`src/rtl/nec_cmd_fifo.sv`:
```
// Buffers decoded NEC frames and in-window repeat codes in a small FWFT FIFO with registered head outputs.
// Optional address filter enabled by defining NEC_ADDR_FILTER_EN (adds filter_en_i / filter_addr_i).
module nec_cmd_fifo #(
  parameter int unsigned DEPTH          = 4,
  parameter int unsigned REPEAT_TIMEOUT = 4800000
) (
  input  logic                        clk,
  input  logic                        rst_n,
  input  logic                        frame_valid_i,
  input  logic [7:0]                  frame_addr_i,
  input  logic [7:0]                  frame_data_i,
  input  logic                        frame_repeat_i,
  output logic                        cmd_valid_o,
  input  logic                        cmd_ready_i,
  output logic [7:0]                  cmd_addr_o,
  output logic [7:0]                  cmd_data_o,
  output logic                        cmd_repeat_o,
  output logic [$clog2(DEPTH):0]      level_o,
  output logic                        overflow_o,
  input  logic                        clr_overflow_i
`ifdef NEC_ADDR_FILTER_EN
  ,
  input  logic                        filter_en_i,
  input  logic [7:0]                  filter_addr_i
`endif
);

  localparam int unsigned AW = (DEPTH > 1) ? $clog2(DEPTH) : 1;
  localparam int unsigned LW = $clog2(DEPTH) + 1;
  localparam int unsigned TW = (REPEAT_TIMEOUT > 1) ? $clog2(REPEAT_TIMEOUT + 1) : 1;

  typedef struct packed {
    logic [7:0] addr;
    logic [7:0] data;
    logic       rpt;
  } cmd_t;

  cmd_t          mem_q [DEPTH];
  cmd_t          mem_d [DEPTH];
  cmd_t          head_q, head_d;
  cmd_t          push_entry;
  logic [AW-1:0] rd_ptr_q, rd_ptr_d;
  logic [AW-1:0] wr_ptr_q, wr_ptr_d;
  logic [LW-1:0] level_q, level_d;
  logic          valid_q, valid_d;
  logic          overflow_q, overflow_d;
  logic [7:0]    last_addr_q, last_addr_d;
  logic [7:0]    last_data_q, last_data_d;
  logic [TW-1:0] timer_q, timer_d;

  logic addr_match;
  logic frame_ok;
  logic rpt_ok;
  logic push_req;
  logic push;
  logic pop;
  logic full;

  // Frame acceptance: a filtered-out frame leaves the repeat context untouched
  always_comb begin
    addr_match = 1'b1;
`ifdef NEC_ADDR_FILTER_EN
    addr_match = ~filter_en_i | (frame_addr_i == filter_addr_i);
`endif
  end

  // Push/pop decisions, repeat window and FIFO next state
  always_comb begin
    frame_ok    = frame_valid_i & addr_match;
    rpt_ok      = frame_repeat_i & ~frame_valid_i & (timer_q != '0);
    push_req    = frame_ok | rpt_ok;
    full        = (level_q == LW'(DEPTH));
    pop         = valid_q & cmd_ready_i;
    push        = push_req & (~full | pop);

    push_entry      = '0;
    push_entry.addr = frame_ok ? frame_addr_i : last_addr_q;
    push_entry.data = frame_ok ? frame_data_i : last_data_q;
    push_entry.rpt  = ~frame_ok;

    last_addr_d = last_addr_q;
    last_data_d = last_data_q;
    timer_d     = timer_q;
    if (frame_ok) begin
      last_addr_d = frame_addr_i;
      last_data_d = frame_data_i;
      timer_d     = TW'(REPEAT_TIMEOUT);
    end else if (rpt_ok) begin
      timer_d     = TW'(REPEAT_TIMEOUT);
    end else if (timer_q != '0) begin
      timer_d     = timer_q - TW'(1);
    end

    mem_d = mem_q;
    if (push) begin
      mem_d[wr_ptr_q] = push_entry;
    end
    wr_ptr_d = push ? wr_ptr_q + AW'(1) : wr_ptr_q;
    rd_ptr_d = pop  ? rd_ptr_q + AW'(1) : rd_ptr_q;
    level_d  = level_q + LW'(push) - LW'(pop);
    valid_d  = (level_d != '0);
    head_d   = valid_d ? mem_d[rd_ptr_d] : '0;

    // Drop only when full and nothing leaves this cycle; set beats clear
    overflow_d = overflow_q;
    if (clr_overflow_i) begin
      overflow_d = 1'b0;
    end
    if (push_req & full & ~pop) begin
      overflow_d = 1'b1;
    end
  end

  always_ff @(posedge clk or negedge rst_n) begin
    if (!rst_n) begin
      for (int i = 0; i < int'(DEPTH); i++) begin
        mem_q[i] <= '0;
      end
      head_q      <= '0;
      rd_ptr_q    <= '0;
      wr_ptr_q    <= '0;
      level_q     <= '0;
      valid_q     <= 1'b0;
      overflow_q  <= 1'b0;
      last_addr_q <= '0;
      last_data_q <= '0;
      timer_q     <= '0;
    end else begin
      mem_q       <= mem_d;
      head_q      <= head_d;
      rd_ptr_q    <= rd_ptr_d;
      wr_ptr_q    <= wr_ptr_d;
      level_q     <= level_d;
      valid_q     <= valid_d;
      overflow_q  <= overflow_d;
      last_addr_q <= last_addr_d;
      last_data_q <= last_data_d;
      timer_q     <= timer_d;
    end
  end

  assign cmd_valid_o  = valid_q;
  assign cmd_addr_o   = head_q.addr;
  assign cmd_data_o   = head_q.data;
  assign cmd_repeat_o = head_q.rpt;
  assign level_o      = level_q;
  assign overflow_o   = overflow_q;

endmodule

```
`config.mk`:
```
export PLATFORM = ihp-sg13g2
export DESIGN_NAME = nec_cmd_fifo
export DESIGN_NICKNAME = d
export VERILOG_FILES = /design/src/rtl/nec_cmd_fifo.sv
export SDC_FILE = /design/constraint.sdc
export NUM_CORES = 1
export LEC_CHECK = 0
export BUFFER_PORTS_ARGS = -buffer_cell sg13g2_buf_1
export CORE_MARGIN = 25
export CORE_UTILIZATION = 35
export CTS_CLUSTER_SIZE = 5
export DETAILED_ROUTE_END_ITERATION = 8
export GPL_ROUTABILITY_DRIVEN = 0
export MAX_ROUTING_LAYER = Metal4
export PLACE_DENSITY_LB_ADDON = 0.05
export SLEW_MARGIN = 10
export SYNTH_ARGS = -nofsm -noshare
export SYNTH_HDL_FRONTEND = slang
export SYNTH_SLANG_ARGS = --single-unit
```
`constraint.sdc`:
```
create_clock -name clk -period 4.09 [get_ports clk]
set_input_delay 0.818 -clock clk [delete_from_list [all_inputs] [get_ports clk]]
set_output_delay 0.818 -clock clk [all_outputs]
set_load 0.05 [all_outputs]
```
Yosys cells after proc, flatten, opt, wreduce, memory -nomap -nowiden --
Cells that the tools add are included.
Operators by class: $add $sub $neg 5, $lt $le $gt $ge 3, bitwise operators 13, equality and inequality tests 1, reduce and logical (&&, ||, !) cells 5, mux-type cells 16
Operators with widths (number):
- two-way mux 23 bit | 3
- bitwise mux 68 bit | 1
- two-way mux 17 bit | 4
- two-way mux 68 bit | 1
- binary-select mux 17 bit (select 2 bit) | 1
- demux 17 bit (select 2 bit) | 1
- nonzero test 23 bit | 1
- subtractor 23 x 1 -> 23 bit (second input constant) | 1
- two-way mux 8 bit | 2
- AND 1 bit | 6
- >= comparator 3 bit (second input constant) | 2
- NOT 2 -> 3 bit | 2
- nonzero test 3 bit | 2
- adder 2 x 1 -> 2 bit (second input constant) | 2
- adder 3 x 1 -> 3 bit | 1
- equality test 3 bit (second input constant) | 1
- < comparator 3 x 1 -> 1 bit (second input constant) | 1
- NOT 1 bit | 3
- subtractor 3 x 1 -> 3 bit | 1
- two-way mux 1 bit | 2
- two-way mux 2 bit | 1
- bitwise OR 1 bit | 2
- nonzero test 2 bit | 1
- logical AND 1 bit | 1
Storage, ports and cells: output and inout port bits 22, word-level logic and storage cells 66, bits in registers 133

Longest topological paths before layout --
Gate-level depths: netlist of the first run.
depth in word-level cells 11, mapped depth 11, gate-level depth less buffers 7

Least setup slack after synthesis of the first run --
No wires, ideal clock.
kind input port to flip-flop, start point input cmd_ready_i, end point register head_q, in the netlist cmd_data_o[4], data arrival time 1882 ps, library setup time 125 ps, cell stages on the path 10, data required time 3965 ps, path slack 2083 ps, path through nand2_2 and3_1 buf_1 nor3_1 and2_1 buf_8 buf_16 mux2_1 a22oi_1 a21oi_1
RTL lines:
- start, declared | RTL line 14 | input logic cmd_ready_i,
- end signal, assigned | RTL line 119 | head_q <= '0;
- end signal, assigned | RTL line 130 | head_q <= head_d;
- end, declared | RTL line 40 | cmd_t head_q, head_d;

Worst setup path in the final report of the first run --
start point input frame_valid_i, end point register valid_q (netlist: cmd_valid_o)
On the way: longest elaborated chain between the ends 8
RTL lines:
- start, declared | RTL line 9 | input logic frame_valid_i,
- NOT 1 bit | RTL line 70 | rpt_ok = frame_repeat_i & ~frame_valid_i & (timer_q != '0);
- AND 1 bit (2 in a row) | RTL line 70
- bitwise OR 1 bit * | RTL line 71 | push_req = frame_ok | rpt_ok;
- AND 1 bit * | RTL line 74 | push = push_req & (~full | pop);
- adder 3 x 1 -> 3 bit * | RTL line 100 | level_d = level_q + LW'(push) - LW'(pop);
- subtractor 3 x 1 -> 3 bit * | RTL line 100
- nonzero test 3 bit * | RTL line 101 | valid_d = (level_d != '0);
- named net valid_d | RTL line 45 | logic valid_q, valid_d;
- end signal, assigned | RTL line 134 | valid_q <= valid_d;
- end, declared | RTL line 45
Mark *: on every way through the listed nets, which the timed path passes. The rest lies on a longest branch. A chain may end at the register's enable or synchronous reset.

==> summary.md, run 1 <==
### Run status
* complete, but fails checks — run status
* max-fanout violations — failing checks

### Placed design
* 15,900 um — detailed placement HPWL
* 11,400 um^2 — total placed instance area
* 43 — buffers added on ports

### Power and ir drop
* 5.64 mW — Design Power
* 1210 nW — leakage
* 437 nW/um^2 — Pwr Density
* 0.00280 V — worst vdd rail ir drop

### Synth
* simple AND/OR/NAND/NOR gates — largest family of logic cells by synthesized area
* 0.102 — compound-gate portion of the synthesized area
* 0.0210 — synthesized-area fraction occupied by xor and xnor cells
* 0.590 — sequential cell area fraction in the yosys report
* 19.8 um^2 — mean instance size in the synthesized netlist
* 34 — library cells used by synthesis
* 581 — Synthesized Nets
* 1 — warnings from Yosys
* 0.590 — Yosys top cell area share
* 559 — number of cells produced by synthesis
* dfrbpq_1 (133), a21oi_1 (62), nor2_1 (48) — Post-synth top cells
* dfrbpq_1 — most common cell in the synthesized netlist
* dfrbpq_1 — cell type with the highest aggregate area in the netlist
* dfrbpq_1 (59%), mux2_1 (7.4%), a21oi_1 (5.1%) — largest cells by area after synthesis
* 133 — flops & latches, synth
* 0.170 — area share of and/or/nand/nor cells after synthesis
* dfrbpq_1 — main flop type after synthesis
* 11,000 um^2 — mapped cell area
* 0.0739 — multiplexer share of the synthesized area

### CTS
* 30 ps — clock input transition at the sequential cells of the worst setup and hold paths
* 3 — maximum clock path buffer count
* 370 ps — clock insertion delay at the later pin of the skew report
* 0 — setup fix buffers added after clock tree synthesis
* buf_8 — clock tree root driver cell
* 0 — post-CTS resize count
* 5 — CTS H-tree lvls
* done — clock tree from TritonCTS
* 0 — post-cts hold buffer count
* 133 — clock net sink count
* 49 — cts bufs inserted

### Finish
* 6520 um^2 — sequential cell area in the final layout
* 1,842 — number of fillers in the final layout
* 699 — Final nets
* 12,900 um^2 — finished layout cell area
* 4060 um^2 — footprint of the multi-input gates
* 0.0941 — fraction of final layout cells sized beyond drive strength 1
* 16.9% — Synth-to-Final Area Change
* 0 — antenna cell count

### STA
* 0 — # setup viols final
* 1 — number of max-fanout violations in the final report
* 0 — Fin. Hold Viols
* 0 — Final Max Slew Viols
* 443 MHz — top achievable clock speed
* 579 ps — actual transition at the worst max-transition pin
* 0.769 — remaining max-slew budget at the tightest pin
* false — RSZ-0062 raised after global routing
* 2260 ps — final period demand of the worst path
* 6.85 ps — worst clock skew
* 0.552 — Tcrit/Tclk final
* 0 ps — total negative slack for setup checks
* 282 ps — worst hold slack after final layout

### Worst setup path
* 470 ps — critical path's largest stage delay
* primary input — critical path launch point type
* compound AO/OA/AOI/OAI gates — Crit path max-delay family
* 7 — crit-path max FO
* buf_1 — most common cell type on the critical path
* 4330 ps — required time worst endpoint
* buf_1 > nor3_1 > nand4_1 > a21oi_2 > a21oi_1 > o21ai_1 > buf_1 > inv_1 — chain of cells forming the critical path
* flop — CP endpoint kind
* o21ai_1 — cell with the largest stage delay on the worst path
* 2500 ps — worst endpoint data arrival time
* primary input to flop — category of the most critical setup path
* 3 — number of buffer and inverter instances along the worst setup path

### Job
* 0 — maximum capacitance violations

### Routing
* 21,600 um — total detailed-routing wirelength
* 4 — first-pass iteration count of the detailed router
* 31.8 um — detail-routed net length per standard cell
* 4,477 — Via Count
* 6.58 — vias per inst
* 193 — First DRT Iteration DRCs
* 0 — residual antenna-violating net count after detailed routing
* 0 — remaining routing DRC violations

### Global routing
* 4,834 — vias in the first global route
* 0.0799 — total global-route track usage
* 33,900 um — global-route wire length before repair
* 0 — number of antenna violations at the first check in global routing
* 17 — maximum number of pins on one net before global-route repair
* 0 — GR Overflow Total

### Floorplan
* 30,800 um^2 — area inside the core boundary
* 0 — well-tap cell count
* 44 — boundary pin count
* 228 um — die outline width
* 0.359 — initial core utilization
* 51,800 um^2 — area of the die
* 228 um — vertical extent of the die
* 46 — row cnt

### Hold path
* flop to flop — Hold/Removal Path Class

==> sequential cells by signal, summed over array words and instances, names as in the netlist <==
name and cells:
cmd_repeat_o 1, cmd_addr_o 8, last_data_q 8, last_addr_q 8, cmd_valid_o 1, overflow_o 1, rd_ptr_q 2, cmd_data_o 8
wr_ptr_q 2, mem_q 68, level_o 3, timer_q 23
==> routing by layer <==
layer / vias to the layer above / wire length, um / GRT usage
Metal1: 2306 / - / -
Metal2: 2130 / 11600 / 0.142
Metal3: 41 / 9790 / 0.0938
Metal4: 0 / 237 / 0.0000847
Metal5: - / 0 / -
==> layout make-up <==
class	instances	share of cell area
Clock inverter	5	0.00211
Multi-Input combinational cell	379	0.314
Timing Repair Buffer	99	0.0558
Sequential cell	133	0.505
Clock buffer	49	0.117
Inverter	15	0.00633
==> per-stage QoR <==
step | cells | util | setup WS (ps)
finish | 680 | 0.419 | 1830
global route | 680 | 0.419 | 1630
CTS | 680 | 0.419 | 1850
detailed placement | 626 | 0.369 | 1460
global placement | 626 | 0.369 | 1480
floorplan | 559 | - | 2080
==> report_power, final <==
| group | switching [mW] | total, mW | internal (mW) |
|---|---|---|---|
| combinational | 0.902 | 1.45 | 0.545 |
| clock | 0.478 | 1.64 | 1.16 |
| sequential | 0.120 | 2.55 | 2.43 |
==> cells in the final DEF, fill, tap and decap left out, types with 5 or more instances in the layout <==
master / synthesis / routed
nor4_2: 7 / 7
nor2_1: 48 / 48
inv_1: 15 / 20
a21oi_1: 62 / 62
and2_1: 13 / 13
xnor2_1: 9 / 9
xor2_1: 7 / 7
nor2b_1: 8 / 8
nand2b_1: 15 / 15
nand2_1: 27 / 27
nor4_1: 5 / 5
buf_8: 4 / 33
buf_16: 1 / 16
o21ai_1: 30 / 30
buf_1: 13 / 98
or2_1: 13 / 13
nor3_1: 28 / 28
nand3_1: 11 / 11
mux2_1: 45 / 45
dfrbpq_1: 133 / 133
or4_1: 11 / 11
a22oi_1: 21 / 21
==> path summary, 6_finish.rpt <==
path	start	to	slack, ps	depth (start not counted)
max in group asynchronous	rst_n	timer_q[4]	2260	5
setup reg to reg	timer_q[12]	cmd_valid_o	1970	8
setup / recovery	frame_valid_i	cmd_valid_o	1830	8
min in group asynchronous	rst_n	mem_q[56]	840	1
hold / removal	mem_q[11]	mem_q[11]	280	2
hold reg to reg	mem_q[11]	mem_q[11]	280	2
==> worst reg2reg max path: cells and delay by family, from the launching register on <==
family          cells  stage delay [ps]
simple gates        3              710
buf+inv             2              360
compound gates      3              710
flops               1              210
==> kinds of logic after synthesis <==
| group | after synthesis |
|---|---|
| buffers and inverters | 47 |
| XOR/XNOR | 16 |
| AO/OA/AOI/OAI | 118 |
| AND/OR/NAND/NOR | 200 |
| flip-flops | 133 |
| multiplexers | 45 |
Power figures use the tool's default switching activity.
==> inputs of run 2 (changes only) <==
- clock period: 4.09 -> 1.8 ns (I/O delays scaled with it)
==> summary.md, run 2 (same netlist as run 1, synthesis figures left out) <==
### Run status
* complete, but fails checks — run status, unchanged
* max-fanout violations — failing checks, unchanged

### Finish
* mem_q — largest reg by FF count, unchanged
* 21.7% — Synth-to-Final Area Change, was 16.9%
* 1,840 — number of fillers in the final layout, was 1,842
* dfrbpq_1 (133), buf_1 (122), a21oi_1 (62), nor2_1 (48), mux2_1 (45) — commonest non-fill, non-tap cells in the layout, was dfrbpq_1 (133), buf_1 (98), a21oi_1 (62), nor2_1 (48), mux2_1 (45)
* dfrbpq_1 — most common cell after layout, fill and taps aside, unchanged
* 729 — Layout Cells excl Fill, was 680
* 0 — antenna cell count, unchanged
* mem_q: 68 flops, timer_q: 23 flops — largest registers ranked by flip-flop count, unchanged
* 68 — flip-flop count of the largest register, all copies and words added, unchanged
* 4060 um^2 — footprint of the multi-input gates, about the same
* 6520 um^2 — sequential cell area in the final layout, unchanged
* 0.123 — fraction of final layout cells sized beyond drive strength 1, was 0.0941
* 0.436 — final core utilization, was 0.419
* 748 — Final nets, was 699

### Worst setup path
* nor4_2 > and2_1 > buf_1 > and4_2 > nor4_2 > buf_8 > buf_1 > nor3_1 > or4_1 > a21oi_1 — chain of cells forming the critical path, was buf_1 > nor3_1 > nand4_1 > a21oi_2 > a21oi_1 > o21ai_1 > buf_1 > inv_1
* flop — CP endpoint kind, unchanged
* simple AND/OR/NAND/NOR gates — Crit path max-delay family, was compound AO/OA/AOI/OAI gates
* 8 — crit-path max FO, was 7
* 2050 ps — required time worst endpoint, was 4330 ps
* flop — critical path launch point type, was primary input
* and4_2 — cell with the largest stage delay on the worst path, was o21ai_1
* 260 ps — critical path's largest stage delay, was 470 ps
* 3 — number of buffer and inverter instances along the worst setup path, unchanged
* 1910 ps — worst endpoint data arrival time, was 2500 ps
* flop to flop — category of the most critical setup path, was primary input to flop

### Global routing
* 0 — GR Overflow Total, unchanged
* 0 — number of antenna violations at the first check in global routing, unchanged
* 17 — maximum number of pins on one net before global-route repair, unchanged
* 0.0834 — total global-route track usage, was 0.0799
* 5,020 — vias in the first global route, was 4,834
* 35,200 um — global-route wire length before repair, was 33,900 um

### CTS
* buf_8 — clock tree root driver cell, unchanged
* 0 — post-cts hold buffer count, unchanged
* 49 — cts bufs inserted, unchanged
* done — clock tree from TritonCTS, unchanged
* 30 ps — clock input transition at the sequential cells of the worst setup and hold paths, about the same
* 3 — maximum clock path buffer count, unchanged
* 133 — clock net sink count, unchanged
* 370 ps — clock insertion delay at the later pin of the skew report, about the same
* 5 — CTS H-tree lvls, unchanged

### STA
* 0 — Fin. Hold Viols, unchanged
* 603 MHz — top achievable clock speed
* false — RSZ-0062 raised after global routing, unchanged
* 0.812 — remaining max-slew budget at the tightest pin, was 0.769
* 7.01 ps — worst clock skew, was 6.85 ps
* 0.921 — Tcrit/Tclk final
* 0 — # setup viols final, unchanged
* 1 — number of max-fanout violations in the final report, unchanged
* 184 ps — worst hold slack after final layout, was 282 ps
* 471 ps — actual transition at the worst max-transition pin, was 579 ps
* 1660 ps — final period demand of the worst path
* 0 — Final Max Slew Viols, unchanged
* 0 ps — total negative slack for setup checks, unchanged

### Floorplan
* 0 — well-tap cell count, unchanged
* 46 — row cnt, unchanged
* 228 um — vertical extent of the die, unchanged
* 44 — boundary pin count, unchanged
* 228 um — die outline width, unchanged
* 0.359 — initial core utilization, unchanged
* 30,800 um^2 — area inside the core boundary, unchanged
* 51,800 um^2 — area of the die, unchanged

### Routing
* 230 — First DRT Iteration DRCs, was 193
* 6.33 — vias per inst, was 6.58
* 0 — residual antenna-violating net count after detailed routing, unchanged
* 31.0 um — detail-routed net length per standard cell, was 31.8 um
* 0 — remaining routing DRC violations, unchanged
* 4,613 — Via Count, was 4,477
* 22,600 um — total detailed-routing wirelength, was 21,600 um
* 4 — first-pass iteration count of the detailed router, unchanged

### Power and ir drop
* 13.1 mW — Design Power, was 5.64 mW
* 972 nW/um^2 — Pwr Density, was 437 nW/um^2
* 1170 nW — leakage, was 1210 nW
* 0.00714 V — worst vdd rail ir drop, was 0.00280 V

### Hold path
* primary input to flop — Hold/Removal Path Class, was flop to flop

### Placed design
* 16,700 um — detailed placement HPWL, was 15,900 um
* 673 — Placed Instances, was 626
* 43 — buffers added on ports, unchanged

### Job
* 0 — maximum capacitance violations, unchanged

[run 2: cell count changes in the layout (fill, tap and decap cells not counted), sizes merged]
cell  previous run  this run
buf            148       197
[run 2: metal layers]
metal   GRT usage  wire length (um)  vias up
Metal3      0.101             10300       43
Metal1          -                 -     2414
Metal5          -                 0        -
Metal4   0.000763               259        0
Metal2      0.144             12100     2156
[run 2: area by class of cell]
class	instances	area share
Sequential cell	133	0.485
Clock buffer	49	0.112
Timing Repair Buffer	148	0.0928
Clock inverter	5	0.00203
Multi-Input combinational cell	379	0.302
Inverter	15	0.00608
[run 2: power by group]
group,switching [mW],internal [mW]
combinational,2.07,1.42
sequential,0.299,5.53
clock,1.10,2.64
total,3.47,9.58
[run 2: final timing paths]
check                           cells past startpoint            from            end  slack (ps)
worst max-delay path                               10      timer_q[1]  cmd_addr_o[4]         140
worst min-delay path                                3  clr_overflow_i     overflow_o         180
worst max register to register                     10      timer_q[1]  cmd_addr_o[4]         140
worst min register to register                      2       mem_q[13]      mem_q[13]         280
max in group asynchronous                           3           rst_n    timer_q[18]         940
min in group asynchronous                           2           rst_n      mem_q[12]         490
[run 2: what timing repair did]
action                                  in CTS  in global routing
setup buffers                                1                  1
resized for setup                            0                  1
endpoints found under the setup margin       1                 11
pin swaps                                    1                  2
[run 2: metrics by stage]
stage                     setup WS, ps  area [um^2]
after floorplan                    211        11000
after global placement           -34.8        11900
after detailed placement         -40.1        11900
after CTS                         93.6        13400
after global routing              1.64        13400
final                              143        13400
[run 2: tightest hold or removal path: stages]
cell,delay [ps]
buf_1,50
nand2b_1,60
o21ai_1,40
